--- config.mk ---
export PLATFORM = asap7
export DESIGN_NAME = lap_timer_core
export DESIGN_NICKNAME = d
export VERILOG_FILES = /design/src/rtl/stopwatch_pkg.sv /design/src/rtl/tick_gen.sv /design/src/rtl/lap_timer_core.sv
export SDC_FILE = /design/constraint.sdc
export NUM_CORES = 1
export LEC_CHECK = 0
export BUFFER_PORTS_ARGS = -buffer_cell BUFx4_ASAP7_75t_R
export CORE_MARGIN = 2
export CORE_UTILIZATION = 65
export CORNER = BC
export CTS_CLUSTER_DIAMETER = 40
export DETAILED_ROUTE_END_ITERATION = 8
export PLACE_DENSITY = 0.92
export SYNTH_ARGS = -nofsm -noshare
export SYNTH_HDL_FRONTEND = slang
export SYNTH_SLANG_ARGS = --single-unit
export TNS_END_PERCENT = 50
--- constraint.sdc ---
# times in ps, capacitances in fF
create_clock -name clk -period 734 [get_ports clk]
set_input_delay 0 -clock clk [delete_from_list [all_inputs] [get_ports clk]]
set_output_delay 0 -clock clk [all_outputs]
set_load 2 [all_outputs]
--- src/rtl/stopwatch_pkg.sv ---
// ---------------------------------------------------------------------------
// stopwatch_pkg : shared limits, packed time type and state encoding
// Revision      : 1.0
// ---------------------------------------------------------------------------
`default_nettype none

package stopwatch_pkg;

  localparam int CS_MAX  = 99;
  localparam int SEC_MAX = 59;

  typedef struct packed {
    logic [5:0] min;
    logic [5:0] sec;
    logic [6:0] cs;
  } time_t;

  typedef enum logic [1:0] {
    ST_IDLE   = 2'd0,
    ST_RUN    = 2'd1,
    ST_BROWSE = 2'd2
  } state_t;

endpackage

`default_nettype wire

--- src/rtl/tick_gen.sv ---
// ---------------------------------------------------------------------------
// tick_gen : DIV-cycle divider, held at zero while disabled, one-cycle tick
// Revision : 1.0
// ---------------------------------------------------------------------------
`default_nettype none

module tick_gen #(
  parameter int DIV = 10
) (
  input  logic clk,
  input  logic rst,
  input  logic i_en,
  output logic o_tick
);

  localparam int CNT_W = (DIV > 1) ? $clog2(DIV) : 1;
  localparam logic [CNT_W-1:0] C_LAST = CNT_W'(DIV - 1);

  logic [CNT_W-1:0] r_cnt;

  always_ff @(posedge clk) begin
    if (rst || !i_en) begin
      r_cnt <= '0;
    end else if (r_cnt == C_LAST) begin
      r_cnt <= '0;
    end else begin
      r_cnt <= r_cnt + CNT_W'(1);
    end
  end

  assign o_tick = i_en && (r_cnt == C_LAST);

endmodule

`default_nettype wire

--- src/rtl/lap_timer_core.sv ---
// ---------------------------------------------------------------------------
// lap_timer_core : stopwatch with lap buffer, browse mode and optional
//                  countdown (enabled by defining STOPWATCH_COUNTDOWN_EN)
// Revision       : 1.0
// ---------------------------------------------------------------------------
`default_nettype none

module lap_timer_core
  import stopwatch_pkg::*;
#(
  parameter int CLK_HZ  = 50_000_000,
  parameter int TICK_HZ = 100,
  parameter int DEPTH   = 6,
  parameter int MAX_MIN = 59
) (
  input  logic                       clk,
  input  logic                       rst,
  input  logic                       i_start_stop,
  input  logic                       i_record,
  input  logic                       i_browse,
  input  logic                       i_clear,
  input  logic                       i_mode_down,
  input  logic [5:0]                 i_preset_min,
  input  logic [5:0]                 i_preset_sec,
  output logic [5:0]                 o_disp_min,
  output logic [5:0]                 o_disp_sec,
  output logic [6:0]                 o_disp_cs,
  output logic                       o_running,
  output logic                       o_browsing,
  output logic [$clog2(DEPTH)-1:0]   o_browse_idx,
  output logic [$clog2(DEPTH+1)-1:0] o_rec_count,
  output logic                       o_overflow,
  output logic                       o_expired
);

  localparam int DIV  = CLK_HZ / TICK_HZ;
  localparam int IW   = $clog2(DEPTH);
  localparam int CW   = $clog2(DEPTH + 1);
  localparam int SW   = IW + 1;
  localparam logic [5:0] C_MAX_MIN = 6'(MAX_MIN);
  localparam logic [5:0] C_SEC_MAX = 6'(SEC_MAX);
  localparam logic [6:0] C_CS_MAX  = 7'(CS_MAX);

  state_t        r_state, w_state_nx;
  time_t         r_time, w_time_nx, w_time_inc, w_time_dec, r_disp;
  time_t         r_laps [DEPTH];
  logic [IW-1:0] r_wr_ptr, w_wr_ptr_nx, r_browse_idx, w_idx_nx, w_slot;
  logic [CW-1:0] r_rec_count, w_rec_nx;
  logic [SW-1:0] w_slot_sum;
  logic          r_overflow, w_ovf_nx, r_expired, w_exp_nx;
  logic          r_mode_down, w_mode_nx, w_mode_in;
  logic          w_tick, w_wrap, w_time_zero, w_store, w_cd_done;
  time_t         w_load;

`ifdef STOPWATCH_COUNTDOWN_EN
  // Presets beyond the display limits saturate on load.
  always_comb begin
    w_load     = '0;
    w_load.min = (i_preset_min > C_MAX_MIN) ? C_MAX_MIN : i_preset_min;
    w_load.sec = (i_preset_sec > C_SEC_MAX) ? C_SEC_MAX : i_preset_sec;
    w_mode_in  = i_mode_down;
  end
`else
  logic w_unused_cd;
  assign w_unused_cd = ^{i_mode_down, i_preset_min, i_preset_sec};
  assign w_load      = '0;
  assign w_mode_in   = 1'b0;
`endif

  tick_gen #(
    .DIV (DIV)
  ) u_tick_gen (
    .clk    (clk),
    .rst    (rst),
    .i_en   (r_state == ST_RUN),
    .o_tick (w_tick)
  );

  assign w_time_zero = (r_time == '0);

  always_comb begin
    w_time_inc = r_time;
    w_wrap     = 1'b0;
    if (r_time.cs != C_CS_MAX) begin
      w_time_inc.cs = r_time.cs + 7'd1;
    end else begin
      w_time_inc.cs = '0;
      if (r_time.sec != C_SEC_MAX) begin
        w_time_inc.sec = r_time.sec + 6'd1;
      end else begin
        w_time_inc.sec = '0;
        if (r_time.min != C_MAX_MIN) begin
          w_time_inc.min = r_time.min + 6'd1;
        end else begin
          w_time_inc.min = '0;
          w_wrap         = 1'b1;
        end
      end
    end
  end

  always_comb begin
    w_time_dec = r_time;
    if (r_time.cs != 7'd0) begin
      w_time_dec.cs = r_time.cs - 7'd1;
    end else if (!w_time_zero) begin
      w_time_dec.cs = C_CS_MAX;
      if (r_time.sec != 6'd0) begin
        w_time_dec.sec = r_time.sec - 6'd1;
      end else begin
        w_time_dec.sec = C_SEC_MAX;
        w_time_dec.min = r_time.min - 6'd1;
      end
    end
  end

  // Only the highest-priority pulse (clear > browse > start_stop > record) is seen.
  always_comb begin
    w_state_nx  = r_state;
    w_time_nx   = r_time;
    w_wr_ptr_nx = r_wr_ptr;
    w_rec_nx    = r_rec_count;
    w_idx_nx    = r_browse_idx;
    w_ovf_nx    = r_overflow;
    w_exp_nx    = r_expired;
    w_mode_nx   = r_mode_down;
    w_store     = 1'b0;
    w_cd_done   = 1'b0;

    if ((r_state == ST_RUN) && w_tick) begin
      if (r_mode_down) begin
        w_time_nx = w_time_dec;
        if (w_time_dec == '0) begin
          w_exp_nx  = 1'b1;
          w_cd_done = 1'b1;
        end
      end else begin
        w_time_nx = w_time_inc;
        if (w_wrap) w_ovf_nx = 1'b1;
      end
    end

    case (r_state)
      ST_IDLE: begin
        if (i_clear) begin
          w_time_nx = w_mode_in ? w_load : '0;
          w_mode_nx = w_mode_in;
          w_ovf_nx  = 1'b0;
          w_exp_nx  = 1'b0;
        end else if (i_browse) begin
          if (r_rec_count != '0) begin
            w_state_nx = ST_BROWSE;
            w_idx_nx   = '0;
          end
        end else if (i_start_stop) begin
          if (!(r_mode_down && w_time_zero)) w_state_nx = ST_RUN;
        end else if (i_record) begin
          w_store = 1'b1;
        end
      end
      ST_RUN: begin
        if (i_clear) begin
          w_state_nx = ST_RUN;
        end else if (i_browse) begin
          if (r_rec_count != '0) begin
            w_state_nx = ST_BROWSE;
            w_idx_nx   = '0;
          end
        end else if (i_start_stop) begin
          w_state_nx = ST_IDLE;
        end else if (i_record) begin
          w_store = 1'b1;
        end
      end
      ST_BROWSE: begin
        if (i_clear) begin
          w_rec_nx    = '0;
          w_wr_ptr_nx = '0;
          w_idx_nx    = '0;
          w_state_nx  = ST_IDLE;
        end else if (i_browse) begin
          w_idx_nx   = '0;
          w_state_nx = ST_IDLE;
        end else if (i_start_stop) begin
          w_state_nx = ST_BROWSE;
        end else if (i_record) begin
          if (CW'(r_browse_idx) == (r_rec_count - CW'(1))) w_idx_nx = '0;
          else                                              w_idx_nx = r_browse_idx + IW'(1);
        end
      end
      default: w_state_nx = ST_IDLE;
    endcase

    if (w_cd_done) w_state_nx = ST_IDLE;

    if (w_store) begin
      w_wr_ptr_nx = (r_wr_ptr == IW'(DEPTH - 1)) ? '0 : r_wr_ptr + IW'(1);
      if (r_rec_count != CW'(DEPTH)) w_rec_nx = r_rec_count + CW'(1);
    end
  end

  // Browsed slot walks backwards from the newest write.
  always_comb begin
    w_slot_sum = SW'(r_wr_ptr) + SW'(DEPTH - 1) - SW'(r_browse_idx);
    if (w_slot_sum >= SW'(DEPTH)) w_slot = IW'(w_slot_sum - SW'(DEPTH));
    else                          w_slot = IW'(w_slot_sum);
  end

  always_ff @(posedge clk) begin
    if (rst) begin
      r_state      <= ST_IDLE;
      r_time       <= '0;
      r_wr_ptr     <= '0;
      r_rec_count  <= '0;
      r_browse_idx <= '0;
      r_overflow   <= 1'b0;
      r_expired    <= 1'b0;
      r_mode_down  <= 1'b0;
      r_disp       <= '0;
      for (int i = 0; i < DEPTH; i++) r_laps[i] <= '0;
    end else begin
      r_state      <= w_state_nx;
      r_time       <= w_time_nx;
      r_wr_ptr     <= w_wr_ptr_nx;
      r_rec_count  <= w_rec_nx;
      r_browse_idx <= w_idx_nx;
      r_overflow   <= w_ovf_nx;
      r_expired    <= w_exp_nx;
      r_mode_down  <= w_mode_nx;
      r_disp       <= (r_state == ST_BROWSE) ? r_laps[w_slot] : r_time;
      if (w_store) r_laps[r_wr_ptr] <= r_time;
    end
  end

  assign o_disp_min   = r_disp.min;
  assign o_disp_sec   = r_disp.sec;
  assign o_disp_cs    = r_disp.cs;
  assign o_running    = (r_state == ST_RUN);
  assign o_browsing   = (r_state == ST_BROWSE);
  assign o_browse_idx = r_browse_idx;
  assign o_rec_count  = r_rec_count;
  assign o_overflow   = r_overflow;
  assign o_expired    = r_expired;

endmodule

`default_nettype wire

==> reports/metrics.cfg, run 1 <==
[setup_path]
cp.arrival_ps=477
crit_path_cell_trace=XNOR2x1 -> OR3x2 -> FAx1 -> INVx1 -> AND4x1 -> AOI21x1 -> AOI21x1 -> BUFx3 -> OA211x2 -> OA21x2 -> OR3x1
critPathMaxFanout=76
crit_buf_inv=2
critPathLaunchType=register
cpPeakStageDelay_ps=67
critical_path_class=reg -> reg
reg2reg_slack_ps=324
crit_path_frequent_cell=AOI21x1
critical_path.top_delay_family=compound AO/OA/AOI/OAI gates
cp-end-kind=register
cp_data_required_time_ps=801
crit_slowest_cell=DFFHQNx1

[grt]
grt_pass1_vias=9524
grt_pass1_wl_um=4700
grt_max_degree=108
grt_usage_pct=8.97
grt_overflow=0

[logic_synthesis]
ys_top_cells_by_count=221 x DFFHQNx1, 154 x OR3x1, 122 x OAI21x1
synth_comb_area_leader=simple AND/OR/NAND/NOR gates
synth_flop_cell=DFFHQNx1
synth_most_common_cell=DFFHQNx1
yosys_warnings=1
synth.area.top_cells=DFFHQNx1 41%, OAI21x1 9.0%, OR3x1 8.5%
synth-xor-area-share_pct=1.76
synth-simple-area-share_pct=25.1
ys_seq_area_share_pct=40.8
syn-num-nets=1226
synth_adder_area_share_pct=0.129
async_reset_ff_share_pct=0
synth_area_per_cell_um2=0.131
yosysTopAreaCell=DFFHQNx1
synth-seq-cells=221
synth_compound_gate_area_share_pct=24.4
ys_types=35
yosysTopAreaCellShare_pct=40.8
synth_cells=1206
synth.cell_area_um2=158

[floorplanning]
die_h_um=19.6
dieWidth_um=19.6
fp.coreArea_um2=239
dieArea_um2=383
initial_utilization_pct=66.2
rows=57
io_pins=48

[flow_run]
drv_cap=0

[clock_network]
cts_buffers=25
clockRootBuffer=BUFx4
insertion_delay_ps=72
cts_setup_buffers=0
cts_buffer_depth=3
cts_tree=done
htree_levels=1
clock_sinks=221
clk_pin_slew_worst_paths_ps=12

[final_layout]
drive_gt1_share_pct=26.0
finalNonFillerCells=1312
area_growth_pct=3.70
final_nets=1202
antennaDiodeCount=0

[routing]
viasPerCell=8.03
drt_iter0_markers=290
finalWirelength_um=2910
drc=0
dr.pass1.iters=4
routedWlPerCell_um=2.22
vias=10500
wl_m3_um=1520
ant_nets=0
highest_layer=M5
wl_m2_um=1050
dr_wl_m4_um=291

[placement]
dp_hpwl_um=1790
numPlacedInstances=1251
io_buffers=33
gp_congestion=0.547

[pwr]
peakVddDrop_mv=2.55
total_power_mw=0.839
leakagePower_nw=106
power_per_cell_area_nw_per_um2=5130

[timing]
fmax_ghz=2.44
hold-worst-slack_ps=7.24
finalMaxSlewViolations=0
period_needed_ps=410
max_slew.worst_pin.slew_ps=231
skew_ps=5.62
final-hold-violation-count=0
max_slew_margin_pct=27.9
setup_tns_ps=0
fin_crit_sh_pct=55.9
setup_violations=0
rsz0062_at_grt=false

[min_path]
hp-class=in -> reg

[run_status]
outcome=finished, final reports clean

-- what timing repair did --
action                    in CTS  in global routing
hold buffers                  17                  1
hold endpoints to repair      14                  1
gates resized for setup        0                  0
-- metrics by stage --
step                cell area (um2)  setup WS [ps]  util [%]
floorplan                       158            427         -
global placement                157            345      65.7
detailed placement              157            339      65.7
CTS                             164            341      68.6
global route                    164            323      68.6
finish                          164            324      68.6
-- sequential cells by signal, summed over array words and instances (netlist names) --
signal,flops
o_browse_idx,3
o_disp_cs,7
o_disp_min,6
o_disp_sec,6
o_overflow,1
o_rec_count,3
r_laps,152
r_state,2
r_time,19
r_wr_ptr,3
u_tick_gen.r_cnt,19
-- per-layer routing --
metal / GRT usage [%] / vias to the layer above
M1: - / 4059
M2: 20.5 / 5727
M3: 19.7 / 676
M4: 1.70 / 69
M5: 1.23 / 0
M6: 0 / 0
M7: 0 / -
-- tightest hold or removal path: stages --
cell	delay [ps]
BUFx2	10
BUFx4	49
AOI21x1	14
-- report_power, final --
group	leakage (nW)	switching, mW	total, mW	internal [mW]
sequential	35.1	0.00113	0.456	0.455
clock	4.54	0.156	0.338	0.181
combinational	65.8	0.0276	0.0455	0.0178
-- final timing paths --
check,from,endpoint,cells past startpoint
worst min register to register,r_laps[5][3],r_laps[5][3],1
worst min-delay path,rst,r_wr_ptr[1],3
worst max-delay path,r_wr_ptr[1],o_disp_sec[3],11
worst max register to register,r_wr_ptr[1],o_disp_sec[3],11
-- area by class of cell --
cell class / instances / area (um2)
tie cells: 1 / 0.0437
flip-flops and latches: 221 / 64.4
multi-input cells: 784 / 81.0
clock inverters: 1 / 0.0729
fillers: 1109 / 74.9
inverters: 96 / 4.27
repair buffers: 53 / 4.86
well taps: 114 / 3.32
clock buffers: 42 / 5.57
-- cell families (layout without fill, tap and decap cells) --
logic type	Yosys count	count (layout)
xor gates and xnor gates	17	17
adders and majority gates	1	1
and+or+nand+nor	440	440
other	1	1
AOI/OAI and AO/OA	326	326
DFF	221	221
buffers and inverters	200	192
-- cell usage in the layout (no fill, tap or decap), types with 2 or more instances in the layout --
master,n
DFFHQNx1,221
OR3x1,154
OAI21x1,122
NAND2x1,97
INVx1,93
OA21x2,81
AND2x2,65
OA211x2,41
AOI211x1,39
AND3x1,39
NOR2x1,36
BUFx4,36
BUFx2,31
AO21x1,22
BUFx8,22
AOI21x1,17
AND4x1,16
OR2x2,10
OR4x1,7
XOR2x2,7
XNOR2x2,7
AND5x1,7
NAND3x1,4
BUFx4f,4
XNOR2x1,3
AO32x1,2
INVx2,2
OR5x1,2
BUFx3,2
(Power assumes the default switching activity.)
==> inputs of run 2 (changes only) <==
--- a/config.mk
+++ b/config.mk
@@ -5,13 +5,14 @@
 export SDC_FILE = /design/constraint.sdc
 export NUM_CORES = 1
 export LEC_CHECK = 0
+export ABC_AREA = 1
 export BUFFER_PORTS_ARGS = -buffer_cell BUFx4_ASAP7_75t_R
 export CORE_MARGIN = 2
-export CORE_UTILIZATION = 65
+export CORE_UTILIZATION = 62
 export CORNER = BC
 export CTS_CLUSTER_DIAMETER = 40
 export DETAILED_ROUTE_END_ITERATION = 8
-export PLACE_DENSITY = 0.92
+export PLACE_DENSITY = 0.89
 export SYNTH_ARGS = -nofsm -noshare
 export SYNTH_HDL_FRONTEND = slang
 export SYNTH_SLANG_ARGS = --single-unit
==> constraint.sdc (replaced) <==
# times in ps, capacitances in fF
create_clock -name clk -period 390 [get_ports clk]
set_input_delay 0 -clock clk [delete_from_list [all_inputs] [get_ports clk]]
set_output_delay 0 -clock clk [all_outputs]
set_load 2 [all_outputs]
==> run 2 against run 1 <==
Against the previous run: combinational power grew to 3.3 times the previous value; hold slack got worse by 2.2 ps; utilization fell by 2.2 points; highest routed layer is now M6; sequential share of layout area decreased by 4.0 points; largest power group unchanged; register-to-register slack worse by 280 ps; final cell count rose by 17%; critical path type unchanged.
==> reports/metrics.cfg, run 2 <==
[logic_synthesis]
ys_seq_area_share_pct=37.2  ; -3.7 points
synth.area.top_cells=DFFHQNx1 37%, NOR2x1 9.7%, OAI21x1 6.9%
syn-num-nets=1406  ; +15%
yosysTopAreaCellShare_pct=37.2  ; -3.7 points
synth_flop_cell=DFFHQNx1
yosysTopAreaCell=DFFHQNx1
yosys_warnings=1  ; unchanged
synth-seq-cells=221  ; unchanged
synth.cell_area_um2=173  ; +9.9%
synth_area_per_cell_um2=0.125  ; -4.4%
ys_types=37  ; +5.7%
synth_most_common_cell=DFFHQNx1
async_reset_ff_share_pct=0  ; unchanged
ys_top_cells_by_count=221 x DFFHQNx1, 193 x NOR2x1, 163 x INVx1
synth_cells=1386  ; +15%

[timing]
period_needed_ps=350  ; -60.2 ps
setup_violations=0  ; unchanged
skew_ps=6.33  ; +0.708 ps
fmax_ghz=2.86  ; +17%
rsz0062_at_grt=false
max_slew_margin_pct=45.8  ; +18 points
finalMaxSlewViolations=0  ; unchanged
setup_tns_ps=0  ; unchanged
fin_crit_sh_pct=89.7  ; +34 points
max_slew.worst_pin.slew_ps=173  ; -57.4 ps
final-hold-violation-count=0  ; unchanged

[setup_path]
crit_slowest_cell=XNOR2x2
cp-end-kind=register
cpPeakStageDelay_ps=51  ; -17 ps
critPathMaxFanout=22  ; -71%
crit_path_cell_trace=BUFx3 -> INVx3 -> NOR2x2 -> FAx1 -> XOR2x2 -> INVx1 -> OAI21x1 -> XNOR2x2 -> INVx4 -> AOI21x1 -> AOI21x1
crit_path_frequent_cell=AOI21x1
critical_path_class=reg -> reg
cp.arrival_ps=411  ; -66 ps
critPathLaunchType=register
cp_data_required_time_ps=451  ; -349 ps

[floorplanning]
dieArea_um2=429  ; +12%
dieWidth_um=20.7  ; +5.8%
io_pins=48  ; unchanged
fp.coreArea_um2=274  ; +15%
rows=61  ; +7.0%
initial_utilization_pct=63.3  ; -2.9 points
die_h_um=20.7  ; +5.8%

[routing]
finalWirelength_um=3330  ; +14%
viasPerCell=7.54  ; -6.1%
ant_nets=0  ; unchanged
drc=0  ; unchanged
dr.pass1.iters=4  ; unchanged
drt_iter0_markers=265  ; -8.6%
vias=11500  ; +9.5%
routedWlPerCell_um=2.18  ; -1.9%

[flow_run]
drv_cap=0  ; unchanged

[final_layout]
regMostFlops=r_laps
largest_reg_flops=152  ; unchanged
mostFrequentLayoutCell=DFFHQNx1
antennaDiodeCount=0  ; unchanged
area_growth_pct=4.95
drive_gt1_share_pct=17.4  ; -8.6 points
layout_common_cells=221 x DFFHQNx1, 193 x NOR2x1, 163 x INVx1
design_area_um2=182  ; +11%
top_regs=r_laps: 152 flops, r_time: 19 flops, u_tick_gen.r_cnt: 19 flops
final_nets=1409  ; +17%

[placement]
gp_congestion=0.561  ; +2.6%
dp_hpwl_um=2160  ; +21%
io_buffers=33  ; unchanged
placed_cell_area_um2=174  ; +11%

[grt]
grt_pass1_wl_um=5320  ; +13%
grt_max_degree=83  ; -23%
grt_overflow=0  ; unchanged
grt_usage_pct=9.16  ; +0.18 points
grt_pass1_vias=10900  ; +14%

[run_status]
outcome=finished, final reports clean

[clock_network]
clockRootBuffer=BUFx4
cts_buffer_depth=3  ; unchanged
ctsResizeCount=0  ; unchanged
cts_tree=done
clock_sinks=221  ; unchanged
clk_pin_slew_worst_paths_ps=12  ; about the same
cts_buffers=26  ; +4.0%
htree_levels=1  ; unchanged
insertion_delay_ps=73  ; about the same

[pwr]
power_per_cell_area_nw_per_um2=9360  ; +82%
leakagePower_nw=111  ; +4.8%
peakVddDrop_mv=6.36  ; +150%

[min_path]
hp-class=in -> reg

-- run 2: cell types whose count changed after synthesis, sizes merged, moves of 19 or more --
cell | before | now
AND2 | 66 | 30
AO21 | 22 | 131
AOI21 | 17 | 61
AOI211 | 39 | 1
INV | 96 | 170
NAND2 | 97 | 128
NAND3 | 4 | 28
NOR2 | 36 | 196
OA21 | 81 | 49
OA211 | 41 | 4
OAI21 | 122 | 103
OAI22 | 1 | 59
OR3 | 155 | 0
OR5 | 2 | 38
-- run 2: path summary, 6_finish.rpt --
| path | cells past startpoint | to | slack, ps | from |
|---|---|---|---|---|
| max | 11 | o_disp_sec[5] | 40 | r_wr_ptr[1] |
| min | 6 | r_state[1] | 5 | i_browse |
| max reg2reg | 11 | o_disp_sec[5] | 40 | r_wr_ptr[1] |
| min reg2reg | 1 | r_laps[3][4] | 34 | r_laps[3][4] |
-- run 2: cell type report --
cell class	count	area (um2)
Multi-Input combinational cell	887	92.5
Fill cell	1274	91.9
Sequential cell	221	64.4
Inverter	170	7.63
Timing Repair Buffer	82	7.54
Clock buffer	46	6.15
Tap cell	122	3.56
Clock inverter	1	0.117
Tie cell	1	0.0437
-- run 2: layer usage --
metal	global-route usage, %	wire [um]
M7	0	0
M5	1.26	65
M6	0	2
M2	20.3	1140
M3	20.7	1760
M4	1.70	364
-- run 2: critical path, delay by kind of cell, from the launching register on --
family,cells,cell delay (ps)
adder cells (fa/ha/maj),1,22
buffers and inverters,4,101
AO/OA/AOI/OAI,3,47
AND/OR/NAND/NOR,1,20
XOR/XNOR,2,86
flip-flops,1,43
-- run 2: where the power goes --
group          leakage, nW  total (mW)  internal, mW  switching, mW
clock network         5.07       0.683         0.377          0.306
registers             35.5       0.869         0.863        0.00657
logic                 70.0       0.150        0.0544         0.0957
total                  111        1.70          1.29          0.408
-- run 2: repair_timing --
action,4_1_cts,5_1_grt
hold endpoints to repair,38,0
hold buffers,24,0
setup buffers,0,0
-- run 2: kinds of logic (layout without fill, tap and decap cells) --
logic type      count (synthesis)  in the layout  synth area share, %
compound gates                417            417                 26.5
xor+xnor                       16             16                 1.49
fa+ha+maj                       1              1                0.118
buf+inv                       277            299                 9.46
flops                         221            221                 37.2
other cells                     1              1               0.0252
simple gates                  453            453                 25.2
-- run 2: metrics by stage --
stage / utilization, % / total power [mW] / hold slack [ps] / setup WS, ps / std cells
floorplan: - / 1.03 / 12.0 / 106 / 1386
global placement: 63.5 / 1.04 / 33.7 / 54.8 / 1459
detailed placement: 63.5 / 1.04 / 34.1 / 50.6 / 1459
CTS: 66.4 / 1.70 / 0.182 / 51.5 / 1530
global route: 66.4 / 1.74 / 1.39 / 32.1 / 1530
finish: 66.4 / 1.70 / 5.05 / 40.0 / 1530
==> inputs of run 3 (changes only) <==
--- a/config.mk
+++ b/config.mk
@@ -12,6 +12,7 @@
 export CORNER = BC
 export CTS_CLUSTER_DIAMETER = 40
 export DETAILED_ROUTE_END_ITERATION = 8
+export GPL_TIMING_DRIVEN = 0
 export PLACE_DENSITY = 0.89
 export SYNTH_ARGS = -nofsm -noshare
 export SYNTH_HDL_FRONTEND = slang
==> run 3 against run 2 <==
Against the previous run: via count is 3.9% higher; flip-flop and latch count stayed put; combinational power rose by 7%; setup slack improved by 38 ps; non-clock buffer count is 80 higher; first-iteration DRC count is 4.9% lower; wire length up 3.1%; global-route usage rose by 0.27 points; critical path depth grew 3; critical path type unchanged; critical endpoint is now o_disp_sec[0]; largest power group unchanged.
==> reports/metrics.cfg, run 3 (synthesis gave the netlist of run 2 again) <==
[run_status]
outcome=finished, final reports clean

[floorplanning]
dieArea_um2=429  ; unchanged
rows=61  ; unchanged
initial_utilization_pct=63.3  ; unchanged
fp.coreArea_um2=274  ; unchanged
dieWidth_um=20.7  ; unchanged
io_pins=48  ; unchanged
die_h_um=20.7  ; unchanged

[setup_path]
crit_buf_inv=6  ; +2
cp.depth=14  ; +3
cpPeakStageDelay_ps=40  ; -11 ps
reg2reg_slack_ps=78  ; +38 ps
critical_path.top_delay_family=buffers and inverters
critPathMaxFanout=10  ; -55%
crit_end=o_disp_sec[0]
crit_slowest_cell=DFFHQNx1
r2r-end=o_disp_sec[0]
cp_data_required_time_ps=450  ; about the same
cp-end-kind=register
critPathLaunchType=register
worstReg2RegStart=r_wr_ptr[0]
crit_path_cell_trace=BUFx6f -> INVx3 -> NAND2x1 -> INVx1 -> NAND2x1 -> FAx1 -> XOR2x2 -> INVx1 -> OAI21x1 -> XNOR2x2 -> INVx4 -> BUFx12f -> OAI21x1 -> AOI21x1
cp.arrival_ps=372  ; -39 ps
reg2regPathDepth=14  ; +3
startpoint=r_wr_ptr[0]
critical_path_class=reg -> reg

[placement]
dp_hpwl_um=2680  ; +24%
io_buffers=33  ; unchanged
gp_congestion=0.583  ; +3.9%

[pwr]
netSwitchingPower_mw=0.411  ; +0.66%
peakVddDrop_mv=5.75  ; -9.7%
switching_share_pct=23.9  ; -0.036 points
leakagePower_nw=118  ; +6.4%
p_int_mw=1.31  ; +0.86%
clkPwrFrac_pct=40.0  ; about the same
pwr-share-comb_pct=9.4  ; +0.6 points
power_per_cell_area_nw_per_um2=9120  ; -2.5%
p_seq_share_pct=50.6  ; -0.5 points

[grt]
grt_max_degree=13  ; -84%
grt_pass1_wl_um=5460  ; +2.7%
grt_usage_pct=9.43  ; +0.27 points
grt_pass1_vias=11100  ; +1.8%
grt_overflow=0  ; unchanged

[timing]
fin_crit_sh_pct=80.0  ; -9.7 points
rsz0062_at_grt=false
finalMaxSlewViolations=0  ; unchanged
period_needed_ps=312  ; -37.9 ps
setup_violations=0  ; unchanged
skew_ps=6.83  ; +0.505 ps
final-hold-violation-count=0  ; unchanged
setup_tns_ps=0  ; unchanged
max_slew_margin_pct=78.5  ; +33 points
max_slew.worst_pin.slew_ps=68.8  ; -105 ps
fmax_ghz=3.20  ; +12%

[final_layout]
regMostFlops=r_laps
n_fill_cell=1285  ; +0.86%
mostFrequentLayoutCell=DFFHQNx1
layout_common_cells=221 x DFFHQNx1, 193 x NOR2x1, 163 x INVx1
antennaDiodeCount=0  ; unchanged
top_regs=r_laps: 152 flops, r_time: 19 flops, u_tick_gen.r_cnt: 19 flops
postLayoutCoreUtil_pct=68.7  ; +2.3 points
area_growth_pct=8.52
largest_reg_flops=152  ; unchanged
final_nets=1489  ; +5.7%
drive_gt1_share_pct=21.7  ; +4.3 points

[flow_run]
drv_cap=0  ; unchanged

[clock_network]
clk_pin_slew_worst_paths_ps=13  ; about the same
clock_sinks=221  ; unchanged
insertion_delay_ps=73  ; about the same
clockRootBuffer=BUFx4
htree_levels=1  ; unchanged
cts_buffers=26  ; unchanged
cts_buffer_depth=3  ; unchanged
cts_tree=done

[routing]
vias=12000  ; +3.9%
drc=0  ; unchanged
finalWirelength_um=3440  ; +3.1%
routedWlPerCell_um=2.14  ; -1.9%
dr.pass1.iters=4  ; unchanged
drt_iter0_markers=252  ; -4.9%
ant_nets=0  ; unchanged
viasPerCell=7.45  ; -1.2%

[min_path]
hp-class=in -> reg

run 3: cell count changes in the layout (fill, tap and decap cells not counted), sizes merged:
cell  change
INV       +1
BUF      +77
run 3: through the flow:
step,instance area [um2],worst slack (ps),power [mW],cells,hold slack (ps)
2_1_floorplan,173,106,1.03,1386,12.0
3_3_place_gp,180,89.8,1.05,1541,33.9
3_5_place_dp,180,86.5,1.05,1541,34.3
4_1_cts,188,83.4,1.72,1608,2.85
5_1_grt,188,70.0,1.75,1608,4.16
6_report,188,78.0,1.72,1608,6.48
run 3: final cells by class:
type                    instances  area, um2  area share (%)
well taps                     122       3.56            1.89
multi-input cells             887       92.5            49.2
tie cells                       1     0.0437          0.0232
clock buffers                  43       6.09            3.24
inverters                     170       7.63            4.05
repair buffers                 55       4.97            2.64
plain buffers                 107       8.78            4.66
flip-flops and latches        221       64.4            34.2
clock inverters                 2      0.146          0.0775
run 3: what timing repair did:
item	4_1_cts	5_1_grt
setup buffers	0	0
gates resized for setup	0	0
hold buffers	22	0
endpoints found under the hold margin	60	0
run 3: power by group through the flow:
stage          clock (mW)  sequential [mW]  combinational, mW
4_1_cts             0.686            0.870              0.160
2_1_floorplan           0            0.895              0.133
6_report            0.686            0.869              0.161
5_1_grt             0.714            0.869              0.166
3_5_place_dp            0            0.896              0.155
3_3_place_gp            0            0.896              0.153
run 3: worst min path at each step:
stage	startpoint	to	slack (ps)	cells after the start
4_1_cts	i_record	o_browse_idx[0]	3	7
3_5_place_dp	r_laps[3][14]	r_laps[3][14]	34	1
2_1_floorplan	i_clear	r_time[14]	12	3
6_report	rst	r_wr_ptr[0]	6	7
3_3_place_gp	r_laps[3][14]	r_laps[3][14]	34	1
5_1_grt	i_record	o_browse_idx[0]	4	7
run 3: worst min-delay path: cells and delay by family:
family | cells | cell delay, ps
buffers and inverters | 5 | 69
AOI/OAI and AO/OA | 2 | 22
run 3: metal layers:
layer / vias to the layer above / wire [um] / global-route usage (%) / part of all wire [%]
M5: 2 / 65 / 1.44 / 1.9
M6: 0 / 0 / 0 / 0
M1: 4727 / - / - / -
M7: - / 0 / 0 / 0
M3: 690 / 1800 / 21.2 / 53
M2: 6478 / 1220 / 20.9 / 35
M4: 85 / 345 / 1.78 / 10
